`src/rtl/ysyx_2022040010_uncache_wr_if.sv`:
```
// rtl/ysyx_2022040010_uncache_wr_if.sv - LSU request plus AXI4 write-channel bundle for the uncached store path
//
// Purpose: groups the LSU store request, the single-beat AXI4 AW/W/B channels
//          and the done/err completion status into one interface.
// Modports:
//   master : the uncached write block (accepts LSU requests, drives AW/W, consumes B)
//   slave  : the environment (LSU request source plus AXI slave / interconnect)
// Signals:
//   req_valid/req_ready/req_addr/req_size/req_wdata/req_wstrb : LSU store request
//   awvalid/awready/awaddr/awsize/awid/awlen/awburst          : AXI write address
//   wvalid/wready/wdata/wstrb/wlast                           : AXI write data
//   bvalid/bready/bresp                                       : AXI write response
//   done/err                                                  : completion pulse and error flag
interface ysyx_2022040010_uncache_wr_if #(
  parameter int ADDR_W = 32,
  parameter int DATA_W = 64
);
  logic                  req_valid;
  logic                  req_ready;
  logic [ADDR_W-1:0]     req_addr;
  logic [2:0]            req_size;
  logic [DATA_W-1:0]     req_wdata;
  logic [DATA_W/8-1:0]   req_wstrb;

  logic                  awvalid;
  logic                  awready;
  logic [ADDR_W-1:0]     awaddr;
  logic [2:0]            awsize;
  logic [3:0]            awid;
  logic [7:0]            awlen;
  logic [1:0]            awburst;

  logic                  wvalid;
  logic                  wready;
  logic [DATA_W-1:0]     wdata;
  logic [DATA_W/8-1:0]   wstrb;
  logic                  wlast;

  logic                  bvalid;
  logic                  bready;
  logic [1:0]            bresp;

  logic                  done;
  logic                  err;

  modport master (
    input  req_valid, req_addr, req_size, req_wdata, req_wstrb,
    output req_ready,
    output awvalid, awaddr, awsize, awid, awlen, awburst,
    input  awready,
    output wvalid, wdata, wstrb, wlast,
    input  wready,
    input  bvalid, bresp,
    output bready,
    output done, err
  );

  modport slave (
    output req_valid, req_addr, req_size, req_wdata, req_wstrb,
    input  req_ready,
    input  awvalid, awaddr, awsize, awid, awlen, awburst,
    output awready,
    input  wvalid, wdata, wstrb, wlast,
    output wready,
    output bvalid, bresp,
    input  bready,
    input  done, err
  );
endinterface

```
`src/rtl/ysyx_2022040010_uncache_wr.sv`:
```
// rtl/ysyx_2022040010_uncache_wr.sv - single-beat AXI4 write engine for uncached (MMIO) stores
//
// Purpose: captures one uncached store from the LSU, issues it as a single-beat
//          AXI4 write (AW + W, then B) and reports completion with a one-cycle
//          done pulse plus err (bresp != OKAY). The LSU is held off through
//          req_ready until the response has been consumed.
// Ports:
//   clk  : clock, rising edge
//   rst  : asynchronous reset, active-high
//   bus  : ysyx_2022040010_uncache_wr_if.master (LSU request, AW/W/B, done/err)
module ysyx_2022040010_uncache_wr #(
  parameter int         ADDR_W = 32,
  parameter int         DATA_W = 64,
  parameter logic [3:0] AXI_ID = 4'd0
) (
  input logic                           clk,
  input logic                           rst,
  ysyx_2022040010_uncache_wr_if.master  bus
);
  localparam int STRB_W = DATA_W / 8;

  typedef enum logic [1:0] {
    IDLE   = 2'd0,
    SEND   = 2'd1,
    WAIT_B = 2'd2,
    DONE   = 2'd3
  } state_t;

  state_t state;
  state_t state_next;

  logic [ADDR_W-1:0] addr_q;
  logic [2:0]        size_q;
  logic [DATA_W-1:0] data_q;
  logic [STRB_W-1:0] strb_q;
  logic              aw_ok;
  logic              w_ok;
  logic              err_q;

  logic req_ready_c;
  logic awvalid_c;
  logic wvalid_c;
  logic bready_c;
  logic done_c;

  always_comb begin
    state_next  = state;
    req_ready_c = 1'b0;
    awvalid_c   = 1'b0;
    wvalid_c    = 1'b0;
    bready_c    = 1'b0;
    done_c      = 1'b0;
    case (state)
      IDLE: begin
        req_ready_c = 1'b1;
        if (bus.req_valid) state_next = SEND;
      end
      SEND: begin
        // Each channel stays valid until its own handshake has been recorded.
        awvalid_c = ~aw_ok;
        wvalid_c  = ~w_ok;
        // While a flag is clear its valid is high, so "flag or ready" is the
        // same as "flag or handshake this cycle".
        if ((aw_ok | bus.awready) & (w_ok | bus.wready)) state_next = WAIT_B;
      end
      WAIT_B: begin
        bready_c = 1'b1;
        if (bus.bvalid) state_next = DONE;
      end
      DONE: begin
        done_c     = 1'b1;
        state_next = IDLE;
      end
      default: state_next = IDLE;
    endcase
  end

  always_ff @(posedge clk or posedge rst) begin
    if (rst) state <= IDLE;
    else     state <= state_next;
  end

  always_ff @(posedge clk or posedge rst) begin
    if (rst) begin
      addr_q <= '0;
      size_q <= '0;
      data_q <= '0;
      strb_q <= '0;
      aw_ok  <= 1'b0;
      w_ok   <= 1'b0;
      err_q  <= 1'b0;
    end else begin
      if (state == IDLE && bus.req_valid) begin
        addr_q <= bus.req_addr;
        size_q <= bus.req_size;
        data_q <= bus.req_wdata;
        strb_q <= bus.req_wstrb;
        aw_ok  <= 1'b0;
        w_ok   <= 1'b0;
      end
      if (state == SEND) begin
        if (bus.awvalid && bus.awready) aw_ok <= 1'b1;
        if (bus.wvalid && bus.wready)   w_ok  <= 1'b1;
      end
      if (state == WAIT_B && bus.bvalid) err_q <= |bus.bresp;
    end
  end

  assign bus.req_ready = req_ready_c;

  assign bus.awvalid = awvalid_c;
  assign bus.awaddr  = addr_q;
  assign bus.awsize  = size_q;
  assign bus.awid    = AXI_ID;
  assign bus.awlen   = 8'd0;
  assign bus.awburst = 2'b01;

  assign bus.wvalid  = wvalid_c;
  assign bus.wdata   = data_q;
  assign bus.wstrb   = strb_q;
  assign bus.wlast   = wvalid_c;

  assign bus.bready  = bready_c;

  assign bus.done    = done_c;
  assign bus.err     = done_c & err_q;
endmodule

```
`src/flat_wrapper.sv`:
```
// flat-port wrapper written by rule: the top's interface ports become plain ports
module ysyx_2022040010_uncache_wr_flat 
#(
  parameter int         ADDR_W = 32,
  parameter int         DATA_W = 64,
  parameter logic [3:0] AXI_ID = 4'd0
)
  (clk, rst, bus_req_valid, bus_req_addr, bus_req_size, bus_req_wdata, bus_req_wstrb, bus_req_ready, bus_awvalid, bus_awaddr, bus_awsize, bus_awid, bus_awlen, bus_awburst, bus_awready, bus_wvalid, bus_wdata, bus_wstrb, bus_wlast, bus_wready, bus_bvalid, bus_bresp, bus_bready, bus_done, bus_err);
  ysyx_2022040010_uncache_wr_if #(.ADDR_W(ADDR_W), .DATA_W(DATA_W)) bus_i ();
  input logic clk;
  input logic rst;
  input wire logic [$bits(bus_i.req_valid)-1:0] bus_req_valid;
  input wire logic [$bits(bus_i.req_addr)-1:0] bus_req_addr;
  input wire logic [$bits(bus_i.req_size)-1:0] bus_req_size;
  input wire logic [$bits(bus_i.req_wdata)-1:0] bus_req_wdata;
  input wire logic [$bits(bus_i.req_wstrb)-1:0] bus_req_wstrb;
  output wire logic [$bits(bus_i.req_ready)-1:0] bus_req_ready;
  output wire logic [$bits(bus_i.awvalid)-1:0] bus_awvalid;
  output wire logic [$bits(bus_i.awaddr)-1:0] bus_awaddr;
  output wire logic [$bits(bus_i.awsize)-1:0] bus_awsize;
  output wire logic [$bits(bus_i.awid)-1:0] bus_awid;
  output wire logic [$bits(bus_i.awlen)-1:0] bus_awlen;
  output wire logic [$bits(bus_i.awburst)-1:0] bus_awburst;
  input wire logic [$bits(bus_i.awready)-1:0] bus_awready;
  output wire logic [$bits(bus_i.wvalid)-1:0] bus_wvalid;
  output wire logic [$bits(bus_i.wdata)-1:0] bus_wdata;
  output wire logic [$bits(bus_i.wstrb)-1:0] bus_wstrb;
  output wire logic [$bits(bus_i.wlast)-1:0] bus_wlast;
  input wire logic [$bits(bus_i.wready)-1:0] bus_wready;
  input wire logic [$bits(bus_i.bvalid)-1:0] bus_bvalid;
  input wire logic [$bits(bus_i.bresp)-1:0] bus_bresp;
  output wire logic [$bits(bus_i.bready)-1:0] bus_bready;
  output wire logic [$bits(bus_i.done)-1:0] bus_done;
  output wire logic [$bits(bus_i.err)-1:0] bus_err;
  assign bus_i.req_valid = bus_req_valid;
  assign bus_i.req_addr = bus_req_addr;
  assign bus_i.req_size = bus_req_size;
  assign bus_i.req_wdata = bus_req_wdata;
  assign bus_i.req_wstrb = bus_req_wstrb;
  assign bus_req_ready = bus_i.req_ready;
  assign bus_awvalid = bus_i.awvalid;
  assign bus_awaddr = bus_i.awaddr;
  assign bus_awsize = bus_i.awsize;
  assign bus_awid = bus_i.awid;
  assign bus_awlen = bus_i.awlen;
  assign bus_awburst = bus_i.awburst;
  assign bus_i.awready = bus_awready;
  assign bus_wvalid = bus_i.wvalid;
  assign bus_wdata = bus_i.wdata;
  assign bus_wstrb = bus_i.wstrb;
  assign bus_wlast = bus_i.wlast;
  assign bus_i.wready = bus_wready;
  assign bus_i.bvalid = bus_bvalid;
  assign bus_i.bresp = bus_bresp;
  assign bus_bready = bus_i.bready;
  assign bus_done = bus_i.done;
  assign bus_err = bus_i.err;
  ysyx_2022040010_uncache_wr #(.ADDR_W(ADDR_W), .DATA_W(DATA_W), .AXI_ID(AXI_ID)) u_core (.clk(clk), .rst(rst), .bus(bus_i));
endmodule
```
`config.mk`:
```
export PLATFORM = ihp-sg13g2
export DESIGN_NAME = ysyx_2022040010_uncache_wr_flat
export DESIGN_NICKNAME = d
export VERILOG_FILES = /design/src/rtl/ysyx_2022040010_uncache_wr_if.sv /design/src/rtl/ysyx_2022040010_uncache_wr.sv /design/src/flat_wrapper.sv
export SDC_FILE = /design/constraint.sdc
export NUM_CORES = 1
export LEC_CHECK = 0
export BUFFER_PORTS_ARGS = -buffer_cell sg13g2_buf_2
export CAP_MARGIN = 5
export CORE_MARGIN = 24
export CORE_UTILIZATION = 51
export CTS_BUF_LIST = sg13g2_buf_8
export CTS_CLUSTER_DIAMETER = 100
export DETAILED_ROUTE_END_ITERATION = 10
export PLACE_DENSITY = 0.88
export SETUP_SLACK_MARGIN = 0.4
export SLEW_MARGIN = 20
export SYNTH_ARGS = -nofsm -noshare
export SYNTH_HDL_FRONTEND = slang
export SYNTH_SLANG_ARGS = --single-unit
```
`constraint.sdc`:
```
create_clock -name clk -period 5.1 [get_ports clk]
set_input_delay 1.53 -clock clk [delete_from_list [all_inputs] [get_ports clk]]
set_output_delay 1.53 -clock clk [all_outputs]
set_load 0.02 [all_outputs]
```
`ihp-sg13g2_excerpts/config.mk`:
```
# Excerpt of ihp-sg13g2/config.mk
# A value set with ?= is a default, which the design's own settings replace.
export DONT_USE_CELLS += \
sg13g2_lgcp_1 \
sg13g2_sighold \
sg13g2_slgcp_1 \
sg13g2_dfrbp_2
export IO_PLACER_V ?= Metal2
export IO_PLACER_H ?= Metal3
export CORE_MARGIN ?= 17.5
export PLACE_DENSITY ?= 0.65
export MIN_ROUTING_LAYER    ?= Metal2
export MAX_ROUTING_LAYER    ?= Metal5
```
`ihp-sg13g2_excerpts/tech.lef`:
```
# Excerpt of ihp-sg13g2/lef/sg13g2_tech.lef
LAYER Metal1
  TYPE ROUTING ;
  DIRECTION HORIZONTAL ;
  PITCH 0.42 ;
  WIDTH 0.16 ;
END Metal1
LAYER Metal2
  TYPE ROUTING ;
  DIRECTION VERTICAL ;
  PITCH 0.48 ;
  WIDTH 0.20 ;
END Metal2
LAYER Metal3
  TYPE ROUTING ;
  DIRECTION HORIZONTAL ;
  PITCH 0.42 ;
  WIDTH 0.20 ;
END Metal3
LAYER Metal4
  TYPE ROUTING ;
  DIRECTION VERTICAL ;
  PITCH 0.48 ;
  WIDTH 0.20 ;
END Metal4
LAYER Metal5
  TYPE ROUTING ;
  DIRECTION HORIZONTAL ;
  PITCH 0.42 ;
  WIDTH 0.20 ;
END Metal5
# Excerpt of ihp-sg13g2/lef/sg13g2_stdcell.lef
SITE CoreSite
  CLASS CORE ;
  SIZE 0.48 BY 3.78 ;
END CoreSite
```
`ihp-sg13g2_excerpts/setRC.tcl`:
```
# Excerpt of ihp-sg13g2/setRC.tcl
# kohm/um and pF/um, for estimates until the routed wires are extracted.
set_layer_rc -layer Metal2 -resistance 2.53519E-03 -capacitance 1.69121E-04
set_layer_rc -layer Metal3 -resistance 1.54329E-03 -capacitance 1.82832E-04
set_layer_rc -layer Metal4 -resistance 6.31424E-04 -capacitance 1.66454E-04
set_layer_rc -layer Metal5 -resistance 6.84051E-04 -capacitance 8.57431E-05
set_wire_rc -signal -resistance 2.07259E-03 -capacitance 1.73072E-04
set_wire_rc -clock -resistance 2.48603E-03 -capacitance 1.44812E-04
```
`ihp-sg13g2_excerpts/cells.lib`:
```
/* An excerpt, not the whole library; the values are those that the flow read. Cells: for some kinds
   of gate, the type with the most instances after synthesis of the first run. Some cells of the
   worst setup path after synthesis of the first run are included. Delay tables are given for some
   arcs of that path. Everything else is left out. */
/* ihp-sg13g2/lib/sg13g2_stdcell_typ_1p20V_25C.lib */
library (sg13g2_stdcell_typ_1p20V_25C) {
  delay_model : table_lookup;
  capacitive_load_unit (1,pf);
  leakage_power_unit : "1pW";
  time_unit : "1ns";
  voltage_unit : "1V";
  nom_temperature : 25;
  nom_voltage : 1.2;
  operating_conditions (sg13g2_stdcell_typ_1p20V_25C) {
    process : 1;
    temperature : 25;
    voltage : 1.2;
  }
  lu_table_template (TIMING_DELAY_7x7ds1) {
    variable_1 : input_net_transition;
    variable_2 : total_output_net_capacitance;
  }
  cell (sg13g2_buf_1) {
    area : 7.2576;
    cell_leakage_power : 110.317;
    pin (X) {
      direction : "output";
      function : "A";
      max_capacitance : 0.3;
    }
    pin (A) {
      direction : "input";
      capacitance : 0.00226339;
      rise_capacitance : 0.00229273;
      fall_capacitance : 0.00223405;
    }
  }
  cell (sg13g2_dfrbpq_1) {
    area : 48.9888;
    cell_leakage_power : 510.516;
    pin (Q) {
      direction : "output";
      function : "IQ";
      max_capacitance : 0.3;
    }
    pin (CLK) {
      direction : "input";
      capacitance : 0.00276968;
      rise_capacitance : 0.00296935;
      fall_capacitance : 0.00253673;
    }
    pin (D) {
      direction : "input";
      capacitance : 0.00141962;
      rise_capacitance : 0.00140953;
      fall_capacitance : 0.00142972;
    }
    pin (RESET_B) {
      direction : "input";
      capacitance : 0.00508666;
      rise_capacitance : 0.00509659;
      fall_capacitance : 0.00507838;
    }
    ff (IQ,IQN) {
      clear : "RESET_B'";
      clocked_on : "CLK";
      next_state : "D";
    }
  }
  cell (sg13g2_inv_1) {
    area : 5.4432;
    cell_leakage_power : 63.0032;
    pin (Y) {
      direction : "output";
      function : "!(A)";
      max_capacitance : 0.3;
    }
    pin (A) {
      direction : "input";
      capacitance : 0.00286745;
      rise_capacitance : 0.0029192;
      fall_capacitance : 0.00281571;
    }
  }
  cell (sg13g2_mux2_1) {
    area : 18.144;
    cell_leakage_power : 246.339;
    pin (X) {
      direction : "output";
      function : "(!S*A0)+(S*A1)";
      max_capacitance : 0.3;
    }
    pin (A0) {
      direction : "input";
      capacitance : 0.00278055;
      rise_capacitance : 0.00282301;
      fall_capacitance : 0.00273808;
    }
    pin (A1) {
      direction : "input";
      capacitance : 0.00288461;
      rise_capacitance : 0.0029269;
      fall_capacitance : 0.00284232;
    }
    pin (S) {
      direction : "input";
      capacitance : 0.00505031;
      rise_capacitance : 0.00509659;
      fall_capacitance : 0.00500403;
    }
  }
  cell (sg13g2_nand2b_1) {
    area : 9.072;
    pin (Y) {
      direction : "output";
      function : "!(!A_N*B)";
      max_capacitance : 0.3;
      timing () {
        related_pin : "A_N";
        timing_sense : positive_unate;
        timing_type : combinational;
        cell_fall (TIMING_DELAY_7x7ds1) {
          index_1 ("0.0186, 0.0966, 0.174, 0.3294, 0.6408, 1.263, 2.5074");
          index_2 ("0.001, 0.0234, 0.039, 0.0648, 0.108, 0.18, 0.3");
          values ( \
            "0.0626503, 0.158686, 0.222765, 0.32854, 0.505194, 0.799829, 1.29049", \
            "0.0948581, 0.191487, 0.25572, 0.361616, 0.538731, 0.83314, 1.32399", \
            "0.11484, 0.211766, 0.276001, 0.381948, 0.558875, 0.853438, 1.34449", \
            "0.142651, 0.240671, 0.305152, 0.411212, 0.588038, 0.882696, 1.37386", \
            "0.179495, 0.280579, 0.34457, 0.450354, 0.627321, 0.922105, 1.41301", \
            "0.224471, 0.333789, 0.397423, 0.502937, 0.67897, 0.973889, 1.46451", \
            "0.27708, 0.403655, 0.467955, 0.573956, 0.750569, 1.04411, 1.53455" \
          );
        }
      }
    }
    pin (A_N) {
      direction : "input";
      capacitance : 0.00224218;
      rise_capacitance : 0.0022721;
      fall_capacitance : 0.00221226;
    }
    pin (B) {
      direction : "input";
      capacitance : 0.00302537;
      rise_capacitance : 0.00314371;
      fall_capacitance : 0.00290704;
    }
  }
  cell (sg13g2_nor2_1) {
    area : 7.2576;
    pin (Y) {
      direction : "output";
      function : "!(A+B)";
      max_capacitance : 0.3;
      timing () {
        related_pin : "B";
        timing_sense : negative_unate;
        timing_type : combinational;
        cell_rise (TIMING_DELAY_7x7ds1) {
          index_1 ("0.0186, 0.0966, 0.174, 0.3294, 0.6408, 1.263, 2.5074");
          index_2 ("0.001, 0.0234, 0.039, 0.0648, 0.108, 0.18, 0.3");
          values ( \
            "0.0354437, 0.167884, 0.257977, 0.406183, 0.654438, 1.06774, 1.75696", \
            "0.0583183, 0.203188, 0.293381, 0.442158, 0.690831, 1.10461, 1.79402", \
            "0.0706742, 0.236449, 0.327929, 0.476635, 0.725244, 1.14, 1.82824", \
            "0.0875366, 0.294866, 0.395804, 0.54924, 0.798443, 1.21217, 1.90141", \
            "0.110238, 0.382659, 0.507416, 0.682432, 0.944948, 1.36212, 2.05097", \
            "0.139966, 0.503209, 0.664244, 0.885028, 1.19355, 1.64636, 2.34522", \
            "0.178398, 0.659607, 0.878351, 1.16965, 1.5666, 2.11326, 2.89652" \
          );
        }
      }
    }
    pin (A) {
      direction : "input";
      capacitance : 0.00304068;
      rise_capacitance : 0.00301218;
      fall_capacitance : 0.00306918;
    }
    pin (B) {
      direction : "input";
      capacitance : 0.00291906;
      rise_capacitance : 0.00299277;
      fall_capacitance : 0.00284534;
    }
  }
}
```
# After elaboration in Yosys (flattened, before gate mapping)
# Cells that the tools add are included.
# W data, S select, Z words.
[word_totals] regBits=112 in_bits=115 wordCells=42
[classes] eq_ne=6 muxes=15 n_bitwise=6 reduce_logical=7
[ops] operator="$mux W1" count=11
[ops] operator="$pmux W2 S4" count=1
[ops] operator="$mux W2" count=3
[ops] operator="$eq A2 B2 Y1 const B" count=2
[ops] operator="$logic_and A1 B1 Y1" count=4
[ops] operator="$ne A2 B2 Y1 const B" count=2
[ops] operator="$reduce_and A3 Y1" count=1
[ops] operator="$and A1 B1 Y1" count=2
[ops] operator="$eq A2 B1 Y1 const B" count=1
[ops] operator="$logic_not A2 Y1" count=1
[ops] operator="$ne A2 B1 Y1 const B" count=1
[ops] operator="$not A1 Y1" count=2
[ops] operator="$or A1 B1 Y1" count=2
[ops] operator="$reduce_or A2 Y1" count=1

# Longest topological paths before layout
# Gate-level depths: netlist of the first run.
[depth] ltp_word=5 mapped_depth=6

# Worst setup path after synthesis of the first run
# Ideal clock, no wire load.
[synth_timing] path_kind="flip-flop to output port" from="reg u_core.state[1]" to="out bus_wvalid" arrival_ns=0.692 required_ns=3.570 path_slack_ns=2.878 path_stages_with_launch=4 path_buffers=1 path_cell_list="dfrbpq_1 -> nand2b_1 -> nor2_1 -> buf_1"
[synth_between] elab_chain_len=2
[synth_rtl] item="from (decl)" line="ysyx_2022040010_uncache_wr.sv:29" text="state_t state;"
[synth_rtl] item="from (signal assigned)" line="ysyx_2022040010_uncache_wr.sv:80" text="else state <= state_next;"
[synth_rtl] item="$eq A2 B1 Y1" line="ysyx_2022040010_uncache_wr.sv:53" text="case (state)"
[synth_rtl] item="$mux W1" line="ysyx_2022040010_uncache_wr.sv:53"
[synth_rtl] item="to (decl)" line="flat_wrapper.sv:25" text="output wire logic [$bits(bus_i.wvalid)-1:0] bus_wvalid;"
# No other way between the ends.

# Final worst setup path of the first run
[layout_timing] from="in bus_req_valid" to="reg u_core.data_q[15], in the netlist u_core.bus.wdata[15]"
[layout_between] elab_chain_len=1
[layout_rtl] item="from (decl)" line="flat_wrapper.sv:12" text="input wire logic [$bits(bus_i.req_valid)-1:0] bus_req_valid;"
[layout_rtl] item="$logic_and A1 B1 Y1" line="ysyx_2022040010_uncache_wr.sv:93" text="if (state == IDLE && bus.req_valid) begin"
[layout_rtl] item="to (signal assigned)" line="ysyx_2022040010_uncache_wr.sv:96" text="data_q <= bus.req_wdata;"
[layout_rtl] item="to (decl)" line="ysyx_2022040010_uncache_wr.sv:34" text="logic [DATA_W-1:0] data_q;"
# No other way between the ends.
# A chain may end at the register's enable or synchronous reset.

# Cells and area after synthesis of the first run, for the excerpt's cell types
[synth_cell_usage] lib_cell="dfrbpq_1" count=112 total_area_um2=5486.7
[synth_cell_usage] lib_cell="mux2_1" count=108 total_area_um2=1959.6
[synth_cell_usage] lib_cell="buf_1" count=15 total_area_um2=108.9
[synth_cell_usage] lib_cell="inv_1" count=5 total_area_um2=27.2
[synth_cell_usage] lib_cell="nor2_1" count=4 total_area_um2=29.0
[synth_cell_usage] lib_cell="nand2b_1" count=2 total_area_um2=18.1
[synth_cell_usage] lib_cell="types not in the excerpt (13)" count=30 total_area_um2=413.7
[synth_cell_usage] lib_cell="all cells" count=276 total_area_um2=8043.2

# Slew, load and delay along the worst setup path after synthesis of the first run
# Ideal clock, no wire load.
[synth_launch] path_kind="flip-flop to output port" launch_clk_at_ns=0.0000
[synth_path_arcs] lib_cell="dfrbpq_1" arc="CLK -> Q" edges="rise -> fall" in_slew_ns=0.0000 output_load_pF=0.0183 arc_delay_ns=0.1876
[synth_path_arcs] lib_cell="nand2b_1" arc="A_N -> Y" edges="fall -> fall" in_slew_ns=0.0640 output_load_pF=0.0146 arc_delay_ns=0.1400
[synth_path_arcs] lib_cell="nor2_1" arc="B -> Y" edges="fall -> rise" in_slew_ns=0.1006 output_load_pF=0.0223 arc_delay_ns=0.1977
[synth_path_arcs] lib_cell="buf_1" arc="A -> X" edges="rise -> rise" in_slew_ns=0.2020 output_load_pF=0.0200 arc_delay_ns=0.1663
[synth_capture] arrival_ns=0.6915 required_ns=3.5700 path_slack_ns=2.8785

==> impl_metrics.toml, run 1 <==
[detailed_routing]
num_vias = 2887
dr.pass1.iters = 4
drt_iter0_drc = 116
via_per_inst = 5.36
drc = 0
wl_metal3_mm = 8.77
drt-total-wl_mm = 19.0
wire_per_inst_um = 35.2
top_layer = "Metal4"
wl_metal4_um = 51
ant_nets = 0
wl_metal2_mm = 10.2

[critical_path]
cp_cell_sequence = "buf_2 -> nand2b_2 -> or2_1 -> buf_1 -> buf_1 -> buf_1 -> mux2_1"
worstPathRequired_ns = 5.21
crit_fanout = 8
critPathBufInv = 4
critical_path_arrival_ns = 2.62
worst_setup_path_start_kind = "input pin"
crit_type = "in2reg"
crit_path_end_kind = "register"
slowest_delay_ns = 0.26
ff2ff_path_depth = 6
critical_path_depth = 7
cp_common_cell = "buf_1"
cp_top_family = "buffers and inverters"
crit_slowest_cell = "buf_1"

[cells_and_area]
nets = 656
fillCellCount = 664
final_common_cell = "buf_2"
instances_no_fill = 539
final_area_um2 = 10500
layout_common_cells = "buf_2 (228), dfrbpq_1 (112), mux2_1 (108)"
diodes = 0
layout-drive-gt1-share_pct = 45.6
area_growth_pct = 30.4

[synth]
synth_warnings = 1
synthCells = 276
synth_cell_types = 19
ys_ff_latch = 112
synth.avg_cell_area_um2 = 29.1
synth.yosys.seq_area_share_pct = 68.2
syn_area_um2 = 8040

[floorplan]
core.rowCount = 32
chipWidth_um = 174
ios = 243
start_util_pct = 53.1
die_y_um = 174
dieArea_um2 = 30100
tapCellCount = 0
core_area_um2 = 15200

[grt]
overflow = 0
grt_first_pass_wirelength_mm = 27.2
antenna_found_initial = 0
grt_max_degree = 17
grt_pass1_vias = 3380
grtUsageTotal_pct = 8.27

[power]
vdd_ir_drop_max_mv = 3.99
swShare_pct = 26.2
seq_power_share_pct = 55.4
leakage_nw = 379
switchingPower_w = 0.000918
internal-power_w = 0.00259
p_clk_share_pct = 12.3
p_comb_share_pct = 32.3
power_density_nw_per_um2 = 335

[sta]
setup_viol = 0
final.setup_skew_ns = 0.00402
drv_fanout = 1
slew_headroom_pct = 90.5
drv_slew = 0
fin_crit_ns = 2.51
setup_tns_ns = 0
hold_viol_final = 0
fmax_ghz = 0.398
grt_setup_unrepaired = "false"
finalCritPeriodShare_pct = 49.3
hold_ws_ns = 0.316
tightest_slew_ns = 0.238

[run_status]
violations = "fanout limit"
status = "finished with violations"

[cts]
root_buffer = "buf_8"
cts_hold_buf = 0
cts_tree = "done"
cts_sinks = 112
cts.clk_slew.worst_paths_ns = 0.03
insertion_delay_ns = 0.22
cts_buffers = 17
ctsResizeCount = 0
htree_levels = 4
post-cts-setup-buffers = 0
clock_path_buffers = 2

[placement]
dp.cells = 522
place_area_um2 = 10100
io_buffers = 228
dp_hpwl_mm = 16.2
place_congestion = 0.626

[min_path]
min_path_cells = 1
worst_hold_path_type = "reg2reg"

[flow_run]
max_cap_viol_count = 0
[area by class of cell]
cell class | instances | area, µm² | share of cell area [%]
tie cells | 14 | 102 | 0.969
repair buffers | 261 | 2310 | 22.0
inverters | 5 | 27.2 | 0.260
flip-flops and latches | 112 | 5490 | 52.3
clock buffers | 17 | 401 | 3.82
multi-input cells | 130 | 2160 | 20.6
[cells by family (layout without fill, tap and decap cells)]
logic type      Yosys count  after routing  synth area share (%)
compound gates            7              7                 0.880
buf+inv                  32            283                  4.74
flops                   112            112                  68.2
mux                     108            108                  24.4
other cells               2             14                 0.180
simple gates             15             15                  1.62
[cells in the mapped netlist (all sizes together)]
| library cell | count | share of area (%) |
|---|---|---|
| a21o | 2 | 0.32 |
| a21oi | 3 | 0.34 |
| and2 | 2 | 0.23 |
| buf | 27 | 4.4 |
| dfrbpq | 112 | 68 |
| inv | 5 | 0.34 |
| mux2 | 108 | 24 |
| nand2 | 2 | 0.18 |
| nand2b | 3 | 0.41 |
| nor2 | 4 | 0.36 |
| nor3 | 1 | 0.11 |
| o21ai | 2 | 0.23 |
| or2 | 3 | 0.34 |
| tiehi | 1 | 0.090 |
| tielo | 1 | 0.090 |
[path summary, 6_finish.rpt]
check | startpoint | end | slack, ns
min in group asynchronous | rst | u_core.bus.wdata[58] | 1.64
setup / recovery | bus_req_valid | u_core.bus.wdata[15] | 2.59
max in group asynchronous | rst | u_core.bus.awaddr[7] | 2.68
setup reg to reg | u_core.state[1] | u_core.bus.wdata[15] | 3.62
hold reg to reg | u_core.bus.awaddr[22] | u_core.bus.awaddr[22] | 0.32
hold / removal | u_core.bus.awaddr[22] | u_core.bus.awaddr[22] | 0.32
[routing by layer]
| layer | vias to the layer above | track usage [%] |
|---|---|---|
| Metal5 | - | 0 |
| Metal1 | 1549 | - |
| Metal3 | 12 | 14.0 |
| Metal2 | 1326 | 19.7 |
| Metal4 | 0 | 0 |
[metrics by stage]
step | power [W] | setup slack [ns] | util [%]
4_1_cts | 0.00354 | 2.59 | 69.2
2_1_floorplan | 0.00263 | 1.44 | -
3_3_place_gp | 0.00306 | 2.41 | 66.5
3_5_place_dp | 0.00310 | 2.35 | 66.5
5_1_grt | 0.00366 | 2.51 | 69.2
6_report | 0.00351 | 2.59 | 69.2
[registers in the layout, summed over array words and instances, names as in the netlist]
name / flops
u_core.err_q: 1
u_core.aw_ok: 1
u_core.bus.awaddr: 32
u_core.bus.awsize: 3
u_core.bus.wdata: 64
u_core.bus.wstrb: 8
u_core.w_ok: 1
u_core.state: 2
[power groups by stage]
stage | Clock (W) | Combinational, W | Sequential, W
floorplan | 0 | 0.000466 | 0.00217
global placement | 0 | 0.00111 | 0.00195
detailed placement | 0 | 0.00115 | 0.00196
CTS | 0.000442 | 0.00115 | 0.00195
global route | 0.000471 | 0.00120 | 0.00198
finish | 0.000433 | 0.00113 | 0.00194
[worst reg2reg max path, stage by stage, from the launching register on]
cell      delay (ns)
dfrbpq_1        0.24
nand2b_2        0.13
or2_1           0.08
buf_1           0.19
buf_1           0.24
buf_1           0.26
mux2_1          0.22
Power figures use the tool's default switching activity.
==> inputs of run 2 (changes only) <==
--- a/config.mk
+++ b/config.mk
@@ -8,11 +8,11 @@
 export BUFFER_PORTS_ARGS = -buffer_cell sg13g2_buf_2
 export CAP_MARGIN = 5
 export CORE_MARGIN = 24
-export CORE_UTILIZATION = 51
+export CORE_UTILIZATION = 43
 export CTS_BUF_LIST = sg13g2_buf_8
 export CTS_CLUSTER_DIAMETER = 100
 export DETAILED_ROUTE_END_ITERATION = 10
-export PLACE_DENSITY = 0.88
+export PLACE_DENSITY = 0.79
 export SETUP_SLACK_MARGIN = 0.4
 export SLEW_MARGIN = 20
 export SYNTH_ARGS = -nofsm -noshare
==> constraint.sdc (replaced) <==
create_clock -name clk -period 2.15 [get_ports clk]
set_input_delay 0.645 -clock clk [delete_from_list [all_inputs] [get_ports clk]]
set_output_delay 0.645 -clock clk [all_outputs]
set_load 0.02 [all_outputs]
==> run 2 against run 1 <==
The flow still finishes with violations (fanout limit); flip-flop and latch count is the same; sequential power grew 140%; register-to-register slack lost 2.8 ns; first-iteration DRC count shrank 3.4%; wire length grew 2.7%; setup slack lost 1.9 ns; non-clock buffer count grew 14; via count grew 1.6%; clock-buffer cell count is the same; highest routed layer unchanged.
==> impl_metrics.toml, run 2 (same netlist as run 1, synthesis figures left out) <==
[grt]
grtUsageTotal_pct = 7.57
grt_max_degree = 17
grt_pass1_vias = 3414
overflow = 0
grt_first_pass_wirelength_mm = 27.6
antenna_found_initial = 0

[sta]
finalCritPeriodShare_pct = 70.0
drv_slew = 0
setup_tns_ns = 0
fin_crit_ns = 1.51
setup_viol = 0
fmax_ghz = 0.664
drv_fanout = 1
tightest_slew_ns = 0.236
hold_viol_final = 0
grt_setup_unrepaired = "false"
final.setup_skew_ns = 0.00561
slew_headroom_pct = 90.6
layout_setup_ws_ns = 0.645

[detailed_routing]
wire_per_inst_um = 35.3
ant_nets = 0
num_vias = 2932
drt-total-wl_mm = 19.5
drt_iter0_drc = 112
via_per_inst = 5.30
dr.pass1.iters = 4
drc = 0

[floorplan]
ios = 243
core.rowCount = 35
chipWidth_um = 185
die_y_um = 185
start_util_pct = 44.6
core_area_um2 = 18000
tapCellCount = 0
dieArea_um2 = 34100

[cells_and_area]
largest_reg_flops = 64
multi_input_area_um2 = 2160
layout_common_cells = "buf_2 (233), dfrbpq_1 (112), mux2_1 (108)"
nets = 670
area_growth_pct = 32.0
seq_area_um2 = 5490
final_common_cell = "buf_2"
fillCellCount = 879
diodes = 0
layout-drive-gt1-share_pct = 45.8

[power]
vdd_ir_drop_max_mv = 5.09
switchingPower_w = 0.00219
internal-power_w = 0.00618
seq_power_share_pct = 55.0
swShare_pct = 26.1
leakage_nw = 551
p_clk_share_pct = 12.4
power_density_nw_per_um2 = 788
p_comb_share_pct = 32.6

[cts]
insertion_delay_ns = 0.23
clock_path_buffers = 2
ctsResizeCount = 0
cts.clk_slew.worst_paths_ns = 0.03
post-cts-setup-buffers = 0
htree_levels = 4
cts_sinks = 112
cts_tree = "done"
root_buffer = "buf_8"
cts_buffers = 17
cts_hold_buf = 0

[placement]
io_buffers = 228
dp_hpwl_mm = 16.7
pre_cts_ws_ns = 0.408
place_congestion = 0.620

[flow_run]
max_cap_viol_count = 0

[min_path]
worst_hold_path_type = "reg2reg"

[critical_path]
crit_type = "reg2out"
crit_slowest_cell = "dfrbpq_1"
cp_cell_sequence = "nand2b_1 -> nor2_1 -> buf_2"
cp_top_family = "simple AND/OR/NAND/NOR gates"
worstPathRequired_ns = 1.50
critical_path_arrival_ns = 0.86
slowest_delay_ns = 0.24
critPathBufInv = 1
crit_fanout = 7
crit_path_end_kind = "primary output"
worst_setup_path_start_kind = "register"

[run_status]
status = "finished with violations"
violations = "fanout limit"
[run 2: cell count changes in the layout (fill, tap and decap cells not counted), sizes merged]
cell  change
buf      +14
[run 2: power by group through the flow]
| stage | Sequential [W] | Clock [W] | Combinational, W |
|---|---|---|---|
| detailed placement | 0.00463 | 0 | 0.00277 |
| CTS | 0.00462 | 0.00107 | 0.00277 |
| global route | 0.00470 | 0.00115 | 0.00291 |
| floorplan | 0.00513 | 0 | 0.00111 |
| finish | 0.00460 | 0.00104 | 0.00272 |
| global placement | 0.00460 | 0 | 0.00272 |
[run 2: cell type report]
type | instances | area share, %
clock buffer | 17 | 3.78
inverter | 5 | 0.308
multi-input combinational | 130 | 20.4
sequential | 112 | 51.7
tie | 14 | 0.957
timing repair buffer | 275 | 22.9
[run 2: worst register-to-register path: cells and delay by family (launching register included)]
kind                   cells  stage delay [ns]
multiplexers               1             0.22
buffers and inverters      2             0.42
AND/OR/NAND/NOR            2             0.33
flip-flops                 1             0.24
[run 2: layer usage]
layer,vias to the layer above,global-route usage [%],wire (µm)
Metal4,0,0,67
Metal3,19,12.7,8990
Metal5,-,0,0
Metal1,1575,-,-
Metal2,1338,18.2,10400
[run 2: metrics by stage]
step	hold WS, ns	area, µm²	util, %	power (W)	std cells
after detailed placement	0.309	10200	56.6	0.00740	536
after floorplan	0.287	8140	-	0.00623	288
after CTS	0.318	10600	58.9	0.00845	553
after global routing	0.325	10600	58.9	0.00875	553
after global placement	0.301	10200	56.6	0.00732	536
final	0.314	10600	58.9	0.00836	553
[run 2: final timing paths]
| kind | from | to | slack (ns) | depth (start not counted) |
|---|---|---|---|---|
| max | u_core.state[0] | bus_wvalid | 0.64 | 3 |
| min | u_core.bus.wdata[60] | u_core.bus.wdata[60] | 0.31 | 1 |
| max reg2reg | u_core.state[1] | u_core.bus.wdata[21] | 0.83 | 5 |
| min reg2reg | u_core.bus.wdata[60] | u_core.bus.wdata[60] | 0.31 | 1 |
| max in group asynchronous | rst | u_core.bus.awaddr[23] | 0.92 | 5 |
| min in group asynchronous | rst | u_core.bus.wdata[36] | 0.65 | 2 |
==> inputs of run 3 (changes only) <==
--- a/config.mk
+++ b/config.mk
@@ -8,11 +8,11 @@
 export BUFFER_PORTS_ARGS = -buffer_cell sg13g2_buf_2
 export CAP_MARGIN = 5
 export CORE_MARGIN = 24
-export CORE_UTILIZATION = 43
+export CORE_UTILIZATION = 48
 export CTS_BUF_LIST = sg13g2_buf_8
 export CTS_CLUSTER_DIAMETER = 100
 export DETAILED_ROUTE_END_ITERATION = 10
-export PLACE_DENSITY = 0.79
+export PLACE_DENSITY = 0.84
 export SETUP_SLACK_MARGIN = 0.4
 export SLEW_MARGIN = 20
 export SYNTH_ARGS = -nofsm -noshare
==> constraint.sdc (replaced) <==
create_clock -name clk -period 1.4 [get_ports clk]
set_input_delay 0.42 -clock clk [delete_from_list [all_inputs] [get_ports clk]]
set_output_delay 0.42 -clock clk [all_outputs]
set_load 0.02 [all_outputs]
==> run 3 against run 2 <==
The run still ends with fanout limit unresolved; setup slack got worse by 0.48 ns; global-route usage increased by 0.88 points; critical endpoint is now u_core.w_ok; via count is 7.9% higher; non-clock buffer count grew 23; largest power group unchanged; critical path type is now reg2reg; wire length up 7.3%; sequential power is 56% higher; clock skew about the same; total power rose by 69%; hold slack gained 0.0023 ns; first-iteration DRC count shrank 4.5%.
==> impl_metrics.toml, run 3 (same netlist as run 1, synthesis figures left out) <==
[sta]
fmax_ghz = 0.811
tightest_slew_ns = 0.223
drv_slew = 0
drv_fanout = 1
setup_viol = 0
grt_setup_unrepaired = "true"
final.setup_skew_ns = 0.00591
setup_tns_ns = 0
fin_crit_ns = 1.23
hold_viol_final = 0
slew_headroom_pct = 91.1
hold_ws_ns = 0.317
finalCritPeriodShare_pct = 88.1

[detailed_routing]
drc = 0
wl_metal3_mm = 9.28
top_layer = "Metal4"
wl_metal2_mm = 11.5
drt-total-wl_mm = 20.9
via_per_inst = 5.36
num_vias = 3165
wl_metal4_um = 99
dr.pass1.iters = 4
wire_per_inst_um = 35.5
drt_iter0_drc = 107
ant_nets = 0

[cells_and_area]
area_growth_pct = 46.3
final_common_cell = "buf_2"
instances_no_fill = 590
layout_common_cells = "buf_2 (224), mux2_1 (108), dfrbpq_1 (100)"
layout-drive-gt1-share_pct = 51.2
nets = 693
largest_reg_flops = 64
diodes = 0
final_area_um2 = 11800

[critical_path]
rr_startpoint = "u_core.state[1]"
crit_path_end_kind = "register"
critical_path_arrival_ns = 1.34
crit_type = "reg2reg"
r2r_setup_slack_ns = 0.17
worst_setup_path_start_kind = "register"
slowest_delay_ns = 0.19
cp-startpoint = "u_core.state[1]"
cp_common_cell = "buf_1"
crit_fanout = 4
worstPathRequired_ns = 1.51
crit_slowest_cell = "dfrbpq_2"
cp_cell_sequence = "nand2b_2 -> buf_1 -> buf_1 -> buf_1 -> buf_1 -> buf_2 -> buf_1 -> buf_1 -> buf_2 -> buf_8 -> nor3_2 -> a21o_1"
ff2ff_path_depth = 12
rr_endpoint = "u_core.w_ok"

[placement]
place_area_um2 = 10200
dp.cells = 530
dp_hpwl_mm = 16.5
place_congestion = 0.616
io_buffers = 228

[grt]
grt_max_degree = 17
grt_pass1_vias = 3462
grt_first_pass_wirelength_mm = 28.3
overflow = 0
antenna_found_initial = 0
grtUsageTotal_pct = 8.44

[cts]
root_buffer = "buf_8"
htree_levels = 4
insertion_delay_ns = 0.23
cts_sinks = 112
cts.clk_slew.worst_paths_ns = 0.03
clock_path_buffers = 2
cts_tree = "done"
cts_buffers = 17

[floorplan]
core_area_um2 = 16100
start_util_pct = 49.9
chipWidth_um = 177
tapCellCount = 0
dieArea_um2 = 31500
ios = 243
die_y_um = 177
core.rowCount = 33

[run_status]
status = "finished with violations"
violations = "fanout limit"

[min_path]
min_path_cells = 1
hp-start = "u_core.bus.wdata[18]"
hold_end = "u_core.bus.wdata[18]"
worst_hold_path_type = "reg2reg"

[power]
vdd_ir_drop_max_mv = 22.6
power_density_nw_per_um2 = 1200
leakage_nw = 398
power_w = 0.0142

[flow_run]
max_cap_viol_count = 0
run 3: worst max path at each step:
stage / cells past startpoint / endpoint
after floorplan: 6 / u_core.bus.awaddr[30]
after global placement: 6 / u_core.bus.wdata[21]
after detailed placement: 6 / u_core.bus.awaddr[20]
after CTS: 3 / bus_wvalid
after global routing: 12 / u_core.w_ok
final: 12 / u_core.w_ok
run 3: per-stage QoR:
stage                     worst slack, ns  utilization (%)
after global placement             0.0781             63.6
after CTS                           0.209             69.5
after floorplan                     0.336                -
after global routing                0.111             73.1
after detailed placement           0.0660             63.6
final                               0.166             73.1
run 3: routing by layer:
| layer | track usage [%] | vias to the layer above |
|---|---|---|
| Metal5 | 0 | - |
| Metal1 | - | 1638 |
| Metal3 | 13.6 | 32 |
| Metal2 | 20.9 | 1495 |
| Metal4 | 0 | 0 |
run 3: critical path, delay by kind of cell, from the launching register on:
family	cells	cell delay, ns
AO/OA/AOI/OAI	1	0.08
buffers and inverters	9	0.63
flip-flops	1	0.19
AND/OR/NAND/NOR	2	0.22
run 3: area by class of cell:
type,count,area (µm²)
sequential,112,5510
tie,14,102
timing repair buffer,298,3450
fill,608,4340
clock buffer,17,401
clock inverter,14,76.2
multi-input combinational,130,2180
inverter,5,45.4
run 3: power by group:
part / switching, W / internal, W
combinational: 0.00231 / 0.00299
clock: 0.000768 / 0.000917
sequential: 0.000614 / 0.00655
run 3: repair_timing:
| item | 4_1_cts | 5_1_grt |
|---|---|---|
| setup buffers | 24 | 5 |
| endpoints found under the setup margin | 89 | 124 |
| hold buffers | 0 | 0 |
| pin swaps | 3 | 2 |
| gates resized for setup | 33 | 57 |
| endpoints found under the hold margin | 0 | 0 |
